==> src/rtl/shift_seq_pkg.sv <==
// Shared op codes, FSM state encoding and default widths for the shift-right sequencer.
package shift_seq_pkg;

    localparam int SEQ_DATA_W = 8;
    localparam int SEQ_CNT_W  = 4;

    localparam logic [1:0] OP_LSR = 2'b00;
    localparam logic [1:0] OP_ROR = 2'b01;
    localparam logic [1:0] OP_RRC = 2'b10;
    localparam logic [1:0] OP_ASR = 2'b11;

    typedef enum logic [1:0] {
        S_IDLE  = 2'd0,
        S_SHIFT = 2'd1,
        S_DONE  = 2'd2
    } state_t;

endpackage

==> src/rtl/shift_right_unit.sv <==
// Combinational single-step 8-bit right shifter: LSR, ROR, RRC (through carry), ASR.
// Zero latency; no flow control, output follows inputs.
module shift_right_unit
    import shift_seq_pkg::*;
(
    input  logic [7:0] x,
    input  logic       cin,
    input  logic       sel1,
    input  logic       sel0,
    output logic [7:0] f,
    output logic       cout
);

    logic msb;

    always_comb begin
        msb = 1'b0;
        unique case ({sel1, sel0})
            OP_LSR:  msb = 1'b0;
            OP_ROR:  msb = x[0];
            OP_RRC:  msb = cin;
            default: msb = x[7];
        endcase
    end

    assign f    = {msb, x[7:1]};
    assign cout = x[0];

endmodule

==> src/rtl/shift_right_sequencer.sv <==
// Multi-cycle right-shift controller: one unit step per clock, done pulses count+1 cycles after start.
// Starts while busy are dropped; optional zero flag enabled by defining SRS_ZERO_FLAG_EN.
module shift_right_sequencer
    import shift_seq_pkg::*;
#(
    parameter int DATA_W = SEQ_DATA_W,
    parameter int CNT_W  = SEQ_CNT_W
) (
    input  logic              clk,
    input  logic              rst,
    input  logic              start,
    input  logic [1:0]        op,
    input  logic [DATA_W-1:0] data_in,
    input  logic              cin,
    input  logic [CNT_W-1:0]  count,
    output logic              busy,
    output logic              done,
    output logic [DATA_W-1:0] result,
    output logic              carry_out
`ifdef SRS_ZERO_FLAG_EN
    ,
    output logic              zero
`endif
);

    localparam logic [CNT_W-1:0] CNT_ONE = {{(CNT_W-1){1'b0}}, 1'b1};

    state_t              state_q, state_d;
    logic [DATA_W-1:0]   data_q, data_d;
    logic                c_q, c_d;
    logic [CNT_W-1:0]    rem_q, rem_d;
    logic [1:0]          op_q, op_d;
    logic [DATA_W-1:0]   unit_f;

    shift_right_unit u_unit (
        .x    (data_q),
        .cin  (c_q),
        .sel1 (op_q[1]),
        .sel0 (op_q[0]),
        .f    (unit_f),
        .cout ()
    );

`ifdef SRS_ZERO_FLAG_EN
    logic zero_q, zero_d;
`endif

    always_comb begin
        state_d = state_q;
        data_d  = data_q;
        c_d     = c_q;
        rem_d   = rem_q;
        op_d    = op_q;
`ifdef SRS_ZERO_FLAG_EN
        zero_d  = zero_q;
`endif
        unique case (state_q)
            S_IDLE, S_DONE: begin
                if (start) begin
                    state_d = S_SHIFT;
                    data_d  = data_in;
                    c_d     = cin;
                    rem_d   = count;
                    op_d    = op;
`ifdef SRS_ZERO_FLAG_EN
                    zero_d  = (data_in == '0);
`endif
                end else if (state_q == S_DONE) begin
                    state_d = S_IDLE;
                end
            end
            S_SHIFT: begin
                if (rem_q != '0) begin
                    // Carry chain takes the outgoing LSB regardless of op.
                    data_d = unit_f;
                    c_d    = data_q[0];
                    rem_d  = rem_q - CNT_ONE;
`ifdef SRS_ZERO_FLAG_EN
                    zero_d = (unit_f == '0);
`endif
                end else begin
                    state_d = S_DONE;
                end
            end
            default: state_d = S_IDLE;
        endcase
    end

    always_ff @(posedge clk) begin
        if (rst) begin
            state_q <= S_IDLE;
            data_q  <= '0;
            c_q     <= 1'b0;
            rem_q   <= '0;
            op_q    <= OP_LSR;
`ifdef SRS_ZERO_FLAG_EN
            zero_q  <= 1'b0;
`endif
        end else begin
            state_q <= state_d;
            data_q  <= data_d;
            c_q     <= c_d;
            rem_q   <= rem_d;
            op_q    <= op_d;
`ifdef SRS_ZERO_FLAG_EN
            zero_q  <= zero_d;
`endif
        end
    end

    assign busy      = (state_q == S_SHIFT);
    assign done      = (state_q == S_DONE);
    assign result    = data_q;
    assign carry_out = c_q;
`ifdef SRS_ZERO_FLAG_EN
    assign zero      = zero_q;
`endif

endmodule

==> config.mk <==
export PLATFORM = asap7
export DESIGN_NAME = shift_right_sequencer
export DESIGN_NICKNAME = d
export VERILOG_FILES = /design/src/rtl/shift_seq_pkg.sv /design/src/rtl/shift_right_unit.sv /design/src/rtl/shift_right_sequencer.sv
export SDC_FILE = /design/constraint.sdc
export NUM_CORES = 1
export LEC_CHECK = 0
export BUFFER_PORTS_ARGS = -buffer_cell BUFx2_ASAP7_75t_R
export CAP_MARGIN = 15
export CORE_UTILIZATION = 45
export CORNER = WC
export CTS_BUF_LIST = BUFx8_ASAP7_75t_R
export CTS_CLUSTER_DIAMETER = 30
export DETAILED_ROUTE_END_ITERATION = 7
export GPL_TIMING_DRIVEN = 0
export MAX_ROUTING_LAYER = M5
export PLACE_DENSITY_LB_ADDON = 0.05
export SLEW_MARGIN = 20
export SYNTH_ARGS = -nofsm -noshare
export SYNTH_HDL_FRONTEND = slang
export SYNTH_HIERARCHICAL = 1
export SYNTH_MINIMUM_KEEP_SIZE = 0
export SYNTH_SLANG_ARGS = --single-unit
==> constraint.sdc <==
# times in ps, capacitances in fF
create_clock -name clk -period 325 [get_ports clk]
set_input_delay 81.25 -clock clk [delete_from_list [all_inputs] [get_ports clk]]
set_output_delay 81.25 -clock clk [all_outputs]
set_load 0.5 [all_outputs]
# Yosys cells after proc, flatten, opt, wreduce, memory -nomap -nowiden
# Cells that the tools add are included.
# totals
register_bits	17
inputBits	18
output_inout_bits	11
wordCells	39
# op_classes
add_sub_neg	1
eq_ne	9
muxes	14
reduce_logical	9
# op_table
op	n
2-to-1 mux 8 bit	2
case mux 8 bit (2 select lines)	1
2-to-1 mux 4 bit	2
case mux 4 bit (2 select lines)	1
2-to-1 mux 2 bit	3
equality test 2 x 1 -> 1 bit, second input constant	2
equality test 2 bit, second input constant	2
logical NOT 2 bit	2
!= test 2 bit, second input constant	2
!= test 4 x 1 -> 1 bit, second input constant	1
case mux 2 bit (2 select lines)	1
AND reduction 2 bit	2
AND reduction 4 bit	1
nonzero test 4 bit	1
subtractor 4 x 1 -> 4 bit, second input constant	1
!= test 3 bit, second input constant	1
case mux 1 bit (3 select lines)	1
AND reduction 3 bit	1
2-to-1 mux 1 bit	2
!= test 2 x 1 -> 1 bit, second input constant	1
case mux 1 bit (2 select lines)	1
nonzero test 2 bit	1
OR reduction 2 bit	1

# Logic depth before layout (Yosys ltp)
# Gate-level depths: netlist (run 1).
# logic_depth
depth_word	4
ltp_mapped	9
depth_no_buf	7

# Cells and area by module
# The synthesis (run 1) kept the hierarchy.
# by_module_without_submodules
module	instances	cells_per_inst	area_per_inst_um2	seq_area_each_um2
shift_right_sequencer	1	118	14.580	4.957
shift_right_unit	1	15	1.108	0.000

# Worst setup path before layout (run 1)
# Ideal clock, no wire load.
# synth_timing
kind	register to register
start	register op_q[0]
end	register data_q[7], in the netlist result[7]
setup_ps	7.9
arrival_time_ps	356.7
required_time_ps	317.1
path_slack_ps	-39.6
stages_incl_launch_ff	10
path_buffers	2
period_less_slack_ps	364.6
path_cell_list	DFFHQNx1 INVx1 AND2x2 AO21x1 AO21x2 BUFx2 AND3x1 AO21x1 OA211x2 BUFx6f
# synth_via
elab_chain_cells	4
elab_cells_between_ends	8
# synth_rtl
item	line	rtl
from (decl)	shift_right_sequencer.sv:32	logic [1:0] op_q, op_d;
from (signal assigned)	shift_right_sequencer.sv:104	op_q <= op_d;
equality test 2 bit, or another cell as far along	shift_right_unit.sv:18	unique case ({sel1, sel0})
case mux 1 bit (3 select lines) (*)	shift_right_unit.sv:18	
via u_unit.msb	shift_right_unit.sv:14	logic msb;
2-to-1 mux 8 bit (*)	shift_right_sequencer.sv:73	if (rem_q != '0) begin
case mux 8 bit (2 select lines) (*)	shift_right_sequencer.sv:57	unique case (state_q)
to (signal assigned)	shift_right_sequencer.sv:101	data_q <= data_d;
to (decl)	shift_right_sequencer.sv:29	logic [DATA_W-1:0] data_q, data_d;
# Mark *: on every way through the listed nets, which the timed path passes. The rest lies on a longest branch. The select of a mux whose other input is x is not followed.
# A chain may end at the register's enable or synchronous reset.

# Worst setup path after layout (run 1)
# layout_timing
start	register rem_q[1]
end	register data_q[0], in the netlist result[0]
# layout_via
elab_chain_cells	3
# layout_rtl
item	line	rtl
from (decl)	shift_right_sequencer.sv:31	logic [CNT_W-1:0] rem_q, rem_d;
from (signal assigned)	shift_right_sequencer.sv:103	rem_q <= rem_d;
nonzero test 4 bit	shift_right_sequencer.sv:73	
!= test 2 x 1 -> 1 bit (no line)	-	
AND reduction 3 bit (no line)	-	
# No other way between the ends.

==> results.py, run 1 <==
metrics = {
    "global_routing": {
        "vias_in_the_first_global_route": 1207,
        "groute.usage.overall": 0.0913,
        "largest_net_degree_at_the_start_of_global_routing": 11,
        "grt_pass1_wl_um": 529,
        "grt_overflow_total": 0,
    },
    "detailed_routing": {
        "drt_iter0_drc": 46,
        "m2Wirelength_um": 122,
        "dr_wl_m4_um": 22,
        "detailroute.wirelength.m3_um": 172,
        "antenna_left": 0,
        "vias_per_cell": 5.47,
        "detail_route.first_pass.iterations": 4,
        "drt-wirelength-per-cell_um": 1.50,
        "routed_wl_um": 332,
        "count_of_unresolved_drc_violations_after_routing": 0,
        "route.vias.total": 1214,
    },
    "sta": {
        "post-route-period-util": 1.06,
        "finalWorstPathRequiredPeriod_ps": 346,
        "timing.slew.headroom": 0.782,
        "final.setup.worst_slack_ps": -20.7,
        "rsz0062_at_grt": "true",
        "final-setup-viol-count": 12,
        "final.setup_skew_ps": 1.94,
        "timing.final.max_slew_violations": 0,
        "setup_tns_ps": -186,
        "highest_attainable_clock_frequency_ghz": 2.89,
        "hold_slack_ps": 35.8,
        "worst_pin_slew_ps": 69.6,
        "final-hold-violation-count": 0,
    },
    "power_and_ir_drop": {
        "switchingPower_mw": 0.0468,
        "power.density_nw_per_um2": 8270,
        "max-vdd-ir-drop_v": 0.00634,
        "switching_part_of_the_total": 0.271,
        "leakagePower_nw": 273,
        "power.clock.fraction": 0.236,
        "post-layout-total-power_mw": 0.173,
        "comb_power_share": 0.407,
        "seqPwrFrac": 0.357,
        "internal_power_mw": 0.126,
    },
    "clocking": {
        "clk_pin_slew_worst_paths_ps": 20,
        "cts_htree_levels": 1,
        "hold_buffers": 0,
        "cts_sinks": 17,
        "cts_tree": "done",
        "cts-buffers-inserted": 3,
        "latest_clock_arrival_within_the_worst_skew_pair_ps": 62,
        "clock_path_buffers": 2,
        "clk_root_buffer_cell": "BUFx8",
    },
    "cells_and_area": {
        "layout-drive-gt1-share": 0.572,
        "syn_to_final_growth_pct": 34.0,
        "fin_nets": 199,
        "layout.filler_cells": 200,
        "finish.cell_count_without_fillers": 222,
        "final_util": 0.633,
        "antenna_cells": 0,
    },
    "critical_path": {
        "crit_required_ps": 384,
        "critical_path_arrival_ps": 405,
        "worst_r2r_path_depth": 6,
        "critical_path.endpoint_type": "register",
        "critical_path.max_fanout": 5,
        "timing.critical_path.from_type": "register",
        "critPathKind": "register to register",
        "worst_setup_path_endpoint": "result[0]$_SDFFE_PP0P_",
        "timing.rr.start": "rem_q[1]$_SDFFE_PP0P_",
        "timing.reg2reg.setup_slack_ps": -21,
        "r2r_end": "result[0]$_SDFFE_PP0P_",
        "timing.critical_path.from": "rem_q[1]$_SDFFE_PP0P_",
    },
    "floorplanning": {
        "core_area_um2": 33.1,
        "die-area_um2": 62.3,
        "die_y_um": 7.89,
        "start_util": 0.472,
        "floorplan.io_pins": 29,
        "placementRows": 21,
        "chipWidth_um": 7.89,
    },
    "yosys": {
        "mapped_cells": 132,
        "netlist_area_um2": 15.6,
        "synth_nets": 150,
        "avgSynthCellArea_um2": 0.118,
        "ys.warnings.count": 33,
    },
    "worst_hold_path": {
        "hold_path.class": "input pin to register",
    },
    "run": {
        "maxCapViolations": 0,
    },
    "placement": {
        "place.detailed.instances": 202,
        "dp_hpwl_um": 220,
        "place_congestion": 0.504,
        "placement.io_buffers": 28,
    },
    "status": {
        "status": "finished, violations left",
        "failed_checks": "negative setup slack",
    },
}
cell usage in the layout (no fill, tap or decap), types with 2 or more instances in the layout:
master	count
NAND2x2	2
BUFx3	10
OA21x2	2
OA211x2	14
DFFHQNx1	17
BUFx8	3
AO21x1	12
INVx3	2
BUFx2	51
AND3x1	12
NAND2x1	13
AND2x2	3
XNOR2x2	2
INVx1	18
BUFx6f	9
OAI21x1	2
layer usage:
metal | up-vias | share of wire | global-route usage
M4 | 19 | 0.066 | 0.0208
M2 | 618 | 0.37 | 0.142
M3 | 67 | 0.52 | 0.148
M7 | - | 0 | -
M5 | 0 | 0.042 | 0.0288
M6 | 0 | 0 | -
M1 | 510 | - | -
cell type report:
type                    instances  area (um2)  share of cell area
well taps                      42        1.22              0.0585
repair buffers                 51        3.94               0.188
flip-flops and latches         17        4.96               0.237
clock buffers                   3       0.525              0.0251
clock inverters                 1      0.0437             0.00209
inverters                      19       0.889              0.0425
plain buffers                  21        2.35               0.112
multi-input cells              68        7.00               0.334
timing repair:
item,4_1_cts,5_1_grt
setup endpoints to repair,14,13
cloned,0,1
setup buffers,15,7
gates resized for setup,10,7
pin swaps,5,2
power by group through the flow:
stage	Sequential [mW]	Combinational [mW]	Clock (mW)
4_1_cts	0.0618	0.0669	0.0416
3_5_place_dp	0.0648	0.0603	0
6_report	0.0618	0.0704	0.0408
3_3_place_gp	0.0647	0.0598	0
5_1_grt	0.0622	0.0734	0.0430
2_1_floorplan	0.0641	0.0492	0
flip-flops by register name, summed over array words and instances, names as in the netlist:
| signal | count |
|---|---|
| result | 8 |
| carry_out | 1 |
| state_q | 2 |
| rem_q | 4 |
| op_q | 2 |
worst min-delay path by stage:
| stage | cells after the start | startpoint | end | slack [ps] |
|---|---|---|---|---|
| floorplan | 1 | rst | state_q[0]$_SDFFE_PP0P_ | 76 |
| global placement | 1 | rem_q[3]$_SDFFE_PP0P_ | rem_q[3]$_SDFFE_PP0P_ | 93 |
| detailed placement | 1 | rem_q[3]$_SDFFE_PP0P_ | rem_q[3]$_SDFFE_PP0P_ | 94 |
| CTS | 2 | rst | state_q[0]$_SDFFE_PP0P_ | 36 |
| global route | 2 | rst | state_q[0]$_SDFFE_PP0P_ | 37 |
| finish | 2 | rst | state_q[0]$_SDFFE_PP0P_ | 36 |
worst max-delay path, cell delays in order, from the launching register on:
cell	delay [ps]
DFFHQNx1	84
AND4x2	62
OA31x2	63
BUFx6f	39
NAND2x1	12
OA211x2	54
BUFx6f	27
metrics by stage:
step | instance area (um2) | setup WS (ps)
after floorplan | 15.7 | -36.7
after global placement | 19.0 | -61.7
after detailed placement | 19.0 | -62.8
after CTS | 20.5 | -21.3
after global routing | 20.9 | -27.8
final | 20.9 | -20.7
No activity file was read; power rests on OpenSTA's default activity.
==> inputs of run 2 (changes only) <==
- SYNTH_HIERARCHICAL: 1 -> default
- SYNTH_MINIMUM_KEEP_SIZE: 0 -> default
==> run 2 against run 1 <==
Net effect:
- the run still ends with negative setup slack unresolved
- synthesized cell count shrank 6.8%
- via count is 3.5% lower
- total power fell by 6.7%
- setup slack better by 6.0 ps
- largest cell class unchanged
- largest power group is now registers
==> results.py, run 2 <==
metrics = {
    "critical_path": {
        "timing.critical_path.from_type": "register",
        "timing.reg2reg.setup_slack_ps": -15,
        "crit_required_ps": 386,
        "critical_path.endpoint_type": "register",
        "r2r_end": "rem_q[1]$_SDFFE_PP0P_",
        "worst_path_largest_cell_delay_ps": 91,
        "critical_path.cell_chain": "BUFx6f -> NAND2x2 -> OA31x2 -> BUFx12f -> AO21x1 -> AO32x1 -> BUFx3",
        "worst_path_dominant_cell_family": "compound AO/OA/AOI/OAI gates",
        "timing.rr.start": "state_q[0]$_SDFFE_PP0P_",
        "critPathKind": "register to register",
        "timing.critical_path.buf_inv": 3,
        "timing.critical_path.slowest_stage_cell": "DFFHQNx1",
        "critical_path_arrival_ps": 401,
        "worst_r2r_path_depth": 7,
        "critical_path.max_fanout": 10,
    },
    "power_and_ir_drop": {
        "power.density_nw_per_um2": 8060,
        "post-layout-total-power_mw": 0.161,
        "leakagePower_nw": 268,
        "max-vdd-ir-drop_v": 0.00543,
    },
    "clocking": {
        "clock_path_buffers": 2,
        "cts_sinks": 17,
        "cts-buffers-inserted": 3,
        "cts_htree_levels": 1,
        "clk_root_buffer_cell": "BUFx8",
        "cts_tree": "done",
        "latest_clock_arrival_within_the_worst_skew_pair_ps": 62,
        "clk_pin_slew_worst_paths_ps": 20,
    },
    "detailed_routing": {
        "vias_per_cell": 5.66,
        "routed_wl_um": 299,
        "detail_route.first_pass.iterations": 3,
        "route.vias.total": 1171,
        "drt-wirelength-per-cell_um": 1.44,
        "antenna_left": 0,
        "drt_iter0_drc": 20,
        "count_of_unresolved_drc_violations_after_routing": 0,
    },
    "cells_and_area": {
        "fin_nets": 184,
        "largest_reg_flops": 8,
        "antenna_cells": 0,
        "final_cell_mix": "BUFx2 (40), INVx1 (17), DFFHQNx1 (17), OA211x2 (15), BUFx6f (13)",
        "final_common_cell": "BUFx2",
        "layout-drive-gt1-share": 0.545,
        "syn_to_final_growth_pct": 32.8,
        "final_std_cell_area_no_fill_um2": 20.0,
    },
    "yosys": {
        "synth_largest_area_cell": "DFFHQNx1",
        "ys.warnings.count": 1,
        "synth_top_flop_cell": "DFFHQNx1",
        "synth.distinct_cells": 25,
        "synth-seq-cells": 17,
        "synth_top_cells_by_area": "DFFHQNx1 (33%), OA211x2 (12%), BUFx6f (8.7%)",
        "synthDominantCellAreaShare": 0.329,
        "synth_nets": 141,
        "netlist_top_cells_count": "INVx1 (18), DFFHQNx1 (17), OA211x2 (15)",
        "post-synth-top-count-cell": "INVx1",
        "mapped_cells": 123,
        "netlist_area_um2": 15.1,
        "synth_sequential_area_ratio": 0.329,
        "asyncSetResetFlopFracSynth": 0,
        "avgSynthCellArea_um2": 0.123,
    },
    "status": {
        "status": "finished, violations left",
        "failed_checks": "negative setup slack",
    },
    "sta": {
        "final.setup_skew_ps": 1.91,
        "finalWorstPathRequiredPeriod_ps": 340,
        "highest_attainable_clock_frequency_ghz": 2.94,
        "final-hold-violation-count": 0,
        "post-route-period-util": 1.05,
        "timing.final.max_slew_violations": 0,
        "rsz0062_at_grt": "true",
        "final.setup.worst_slack_ps": -14.7,
        "worst_pin_slew_ps": 78.4,
        "timing.slew.headroom": 0.755,
        "final-setup-viol-count": 14,
    },
    "floorplanning": {
        "die_y_um": 7.79,
        "start_util": 0.465,
        "die-area_um2": 60.7,
        "floorplan.io_pins": 29,
        "placementRows": 21,
        "core_area_um2": 32.5,
        "chipWidth_um": 7.79,
    },
    "global_routing": {
        "grt_overflow_total": 0,
        "groute.usage.overall": 0.0849,
        "largest_net_degree_at_the_start_of_global_routing": 11,
        "vias_in_the_first_global_route": 1213,
        "grt_pass1_wl_um": 492,
    },
    "worst_hold_path": {
        "holdPathStages": 2,
        "hold_path_startpoint": "rst",
        "hold_path.class": "input pin to register",
        "hold_end": "state_q[0]$_SDFFE_PP0P_",
    },
    "run": {
        "maxCapViolations": 0,
    },
    "placement": {
        "place_congestion": 0.526,
        "placement.io_buffers": 28,
        "placement_stage_cell_area_um2": 18.4,
        "dp_hpwl_um": 220,
    },
}
-- run 2: power by group --
part | internal, mW | leakage, nW | switching, mW | total [mW]
clock network | 0.0250 | 10.3 | 0.0159 | 0.0409
registers | 0.0573 | 47.6 | 0.00383 | 0.0612
logic | 0.0358 | 210 | 0.0233 | 0.0593
total | 0.118 | 268 | 0.0430 | 0.161
-- run 2: area by class of cell --
cell class | count | area [um2]
Clock inverter | 1 | 0.0437
Timing Repair Buffer | 39 | 3.11
Fill cell | 179 | 12.4
Inverter | 19 | 0.889
Tap cell | 42 | 1.22
Multi-Input combinational cell | 66 | 6.84
Buffer | 20 | 2.43
Clock buffer | 3 | 0.525
Sequential cell | 17 | 4.96
-- run 2: through the flow --
step | instances | setup TNS, ps | util | hold WS, ps | setup WS [ps]
finish | 207 | -152 | 0.617 | 39.6 | -14.7
global placement | 193 | -440 | 0.566 | 95.6 | -43.9
global route | 207 | -280 | 0.617 | 39.4 | -22.0
detailed placement | 193 | -478 | 0.566 | 96.4 | -45.7
CTS | 207 | -184 | 0.615 | 39.0 | -16.3
floorplan | 123 | -185 | - | 76.5 | -22.9
-- run 2: cells by family (layout without fill, tap and decap cells) --
kind of cell	Yosys count	count (layout)	synth area share
AO/OA/AOI/OAI	37	37	0.271
buffers and inverters	40	82	0.218
flip-flops	17	17	0.329
AND/OR/NAND/NOR	29	29	0.183
-- run 2: repair_timing --
item	4_1_cts	5_1_grt
endpoints found under the setup margin	16	17
cloned	0	0
hold buffers	0	0
pin swaps	2	0
resized for setup	8	3
setup buffers	10	1
-- run 2: how the worst max path moves through the flow --
stage | from | to | slack [ps] | cells after the start
after floorplan | rem_q[1]$_SDFFE_PP0P_ | rem_q[1]$_SDFFE_PP0P_ | -23 | 6
after global placement | state_q[0]$_SDFFE_PP0P_ | rem_q[1]$_SDFFE_PP0P_ | -44 | 6
after detailed placement | state_q[0]$_SDFFE_PP0P_ | rem_q[1]$_SDFFE_PP0P_ | -46 | 6
after CTS | state_q[0]$_SDFFE_PP0P_ | rem_q[1]$_SDFFE_PP0P_ | -16 | 7
after global routing | state_q[0]$_SDFFE_PP0P_ | result[4]$_SDFFE_PP0P_ | -22 | 7
final | state_q[0]$_SDFFE_PP0P_ | rem_q[1]$_SDFFE_PP0P_ | -15 | 7
-- run 2: per-layer routing --
metal | vias to the layer above | GRT usage | wire (um)
M7 | - | - | 0
M2 | 598 | 0.118 | 109
M1 | 491 | - | -
M5 | 0 | 0.0240 | 18
M4 | 22 | 0.0308 | 21
M3 | 60 | 0.143 | 150
M6 | 0 | - | 0
==> inputs of run 3 (changes only) <==
- CORE_ASPECT_RATIO: default -> 0.7
==> run 3 against run 2 <==
Net effect:
- the flow still finishes with violations (negative setup slack)
- die area grew 0.61%
- sequential cell count is the same
- wire length grew 5.7%
- sequential share of layout area grew 2.1 points
- register-to-register slack gained 9 ps
- largest cell class unchanged
- critical path type is now register to output pin
- worst hold slack gained 0.54 ps
- first-iteration DRC count grew 25%
- critical path depth shrank 4
- utilization shrank 3.0 points
- cell area shrank 7.8%
==> results.py, run 3 (synthesized netlist as in run 2, its figures left out) <==
metrics = {
    "status": {
        "status": "finished, violations left",
        "failed_checks": "negative setup slack",
    },
    "critical_path": {
        "timing.critical_path.from_type": "register",
        "worst_path_dominant_cell_family": "flip-flops",
        "timing.critical_path.buf_inv": 2,
        "critical_path.cell_chain": "INVx1 -> AND2x2 -> BUFx3",
        "critical_path.max_fanout": 3,
        "worst_path_largest_cell_delay_ps": 99,
        "critical_path.endpoint_type": "output pin",
        "crit_required_ps": 244,
        "timing.critical_path.slowest_stage_cell": "DFFHQNx1",
        "critPathKind": "register to output pin",
        "critical_path_arrival_ps": 252,
    },
    "cells_and_area": {
        "final_cell_mix": "BUFx2 (39), INVx1 (17), DFFHQNx1 (17), OA211x2 (15), AO21x1 (11)",
        "final_std_cell_area_no_fill_um2": 18.5,
        "largest_reg_flops": 8,
        "layout-drive-gt1-share": 0.519,
        "fin_nets": 175,
        "antenna_cells": 0,
        "final_common_cell": "BUFx2",
        "syn_to_final_growth_pct": 22.4,
    },
    "sta": {
        "finalWorstPathRequiredPeriod_ps": 333,
        "timing.final.max_slew_violations": 0,
        "setup_tns_ps": -35.1,
        "final-setup-viol-count": 9,
        "final.setup.worst_slack_ps": -8.48,
        "highest_attainable_clock_frequency_ghz": 3.00,
        "worst_pin_slew_ps": 76.9,
        "final-hold-violation-count": 0,
        "timing.slew.headroom": 0.760,
        "final.setup_skew_ps": 2.19,
        "rsz0062_at_grt": "true",
        "post-route-period-util": 1.03,
    },
    "placement": {
        "place_congestion": 0.529,
        "placement.io_buffers": 28,
        "placement_stage_cell_area_um2": 18.1,
        "detailedPlace.worstSlack_ps": -42.2,
        "dp_hpwl_um": 222,
    },
    "worst_hold_path": {
        "hold_path.class": "input pin to register",
    },
    "clocking": {
        "cts_htree_levels": 1,
        "clk_root_buffer_cell": "BUFx8",
        "cts-buffers-inserted": 3,
        "clk_pin_slew_worst_paths_ps": 22,
        "latest_clock_arrival_within_the_worst_skew_pair_ps": 63,
        "cts_tree": "done",
        "cts_sinks": 17,
        "clock_path_buffers": 2,
    },
    "detailed_routing": {
        "antenna_left": 0,
        "count_of_unresolved_drc_violations_after_routing": 0,
        "drt_iter0_drc": 25,
        "drt-wirelength-per-cell_um": 1.66,
        "detailroute.wirelength.m3_um": 138,
        "vias_per_cell": 6.11,
        "dr_wl_m4_um": 30,
        "m2Wirelength_um": 136,
        "detail_route.first_pass.iterations": 4,
        "routed_wl_um": 316,
        "route.vias.total": 1161,
    },
    "power_and_ir_drop": {
        "power.density_nw_per_um2": 8420,
        "post-layout-total-power_mw": 0.155,
        "max-vdd-ir-drop_v": 0.00254,
        "leakagePower_nw": 226,
    },
    "run": {
        "maxCapViolations": 0,
    },
    "floorplanning": {
        "chipWidth_um": 8.92,
        "floorplan.io_pins": 29,
        "core_area_um2": 31.5,
        "placementRows": 17,
        "start_util": 0.479,
        "die_y_um": 6.84,
        "die-area_um2": 61.0,
    },
    "global_routing": {
        "grt_pass1_wl_um": 509,
        "groute.usage.overall": 0.0855,
        "grt_overflow_total": 0,
        "vias_in_the_first_global_route": 1126,
        "largest_net_degree_at_the_start_of_global_routing": 11,
    },
}
run 3: cell types whose count changed in the layout (fill, tap and decap cells not counted), sizes merged:
cell  previous run  this run
BUF             62        53
run 3: worst register-to-register path: stages (launching register included):
cell and delay, ps:
DFFHQNx1 93, BUFx6f 39, NAND2x2 18, OA31x2 64
BUFx6f 39, OA21x2 30, OA21x2 32
run 3: layout make-up:
type	instances	area, um2
fill	192	13.0
clock buffer	3	0.525
multi-input combinational	66	6.84
tap	34	0.991
sequential	17	4.96
timing repair buffer	41	3.28
buffer	9	0.933
inverter	19	0.875
clock inverter	1	0.0583
run 3: final timing paths:
path / slack [ps] / depth (start not counted) / endpoint / from
worst min register to register: 114 / 2 / state_q[1]$_SDFFE_PP0P_ / rem_q[3]$_SDFFE_PP0P_
worst max register to register: -5 / 6 / rem_q[2]$_SDFFE_PP0P_ / state_q[0]$_SDFFE_PP0P_
worst max-delay path: -8 / 3 / done / state_q[1]$_SDFFE_PP0P_
worst min-delay path: 40 / 2 / state_q[0]$_SDFFE_PP0P_ / rst
run 3: power by group:
part / internal (mW) / total, mW / switching [mW] / leakage (nW)
clock: 0.0252 / 0.0423 / 0.0171 / 10.6
combinational: 0.0294 / 0.0519 / 0.0224 / 168
sequential: 0.0572 / 0.0612 / 0.00388 / 47.6
total: 0.112 / 0.155 / 0.0433 / 226
run 3: per-layer routing:
metal,track usage,vias to the layer above,share of wire
M6,-,0,0
M3,0.120,78,0.44
M7,-,-,0
M5,0.0173,0,0.035
M1,-,473,-
M2,0.159,590,0.43
M4,0.0252,20,0.095
run 3: stage by stage:
| step | cells | util | hold WS (ps) |
|---|---|---|---|
| final | 190 | 0.586 | 40.2 |
| after detailed placement | 185 | 0.576 | 95.7 |
| after floorplan | 123 | - | 76.5 |
| after global routing | 190 | 0.586 | 40.6 |
| after CTS | 197 | 0.620 | 39.8 |
| after global placement | 185 | 0.576 | 95.3 |
run 3: timing repair:
action | CTS | global route
setup endpoints to repair | 15 | 15
gates resized for setup | 5 | 4
pin swaps | 4 | 14
cloned | 0 | 2
setup buffers | 10 | 2
hold buffers | 0 | 0
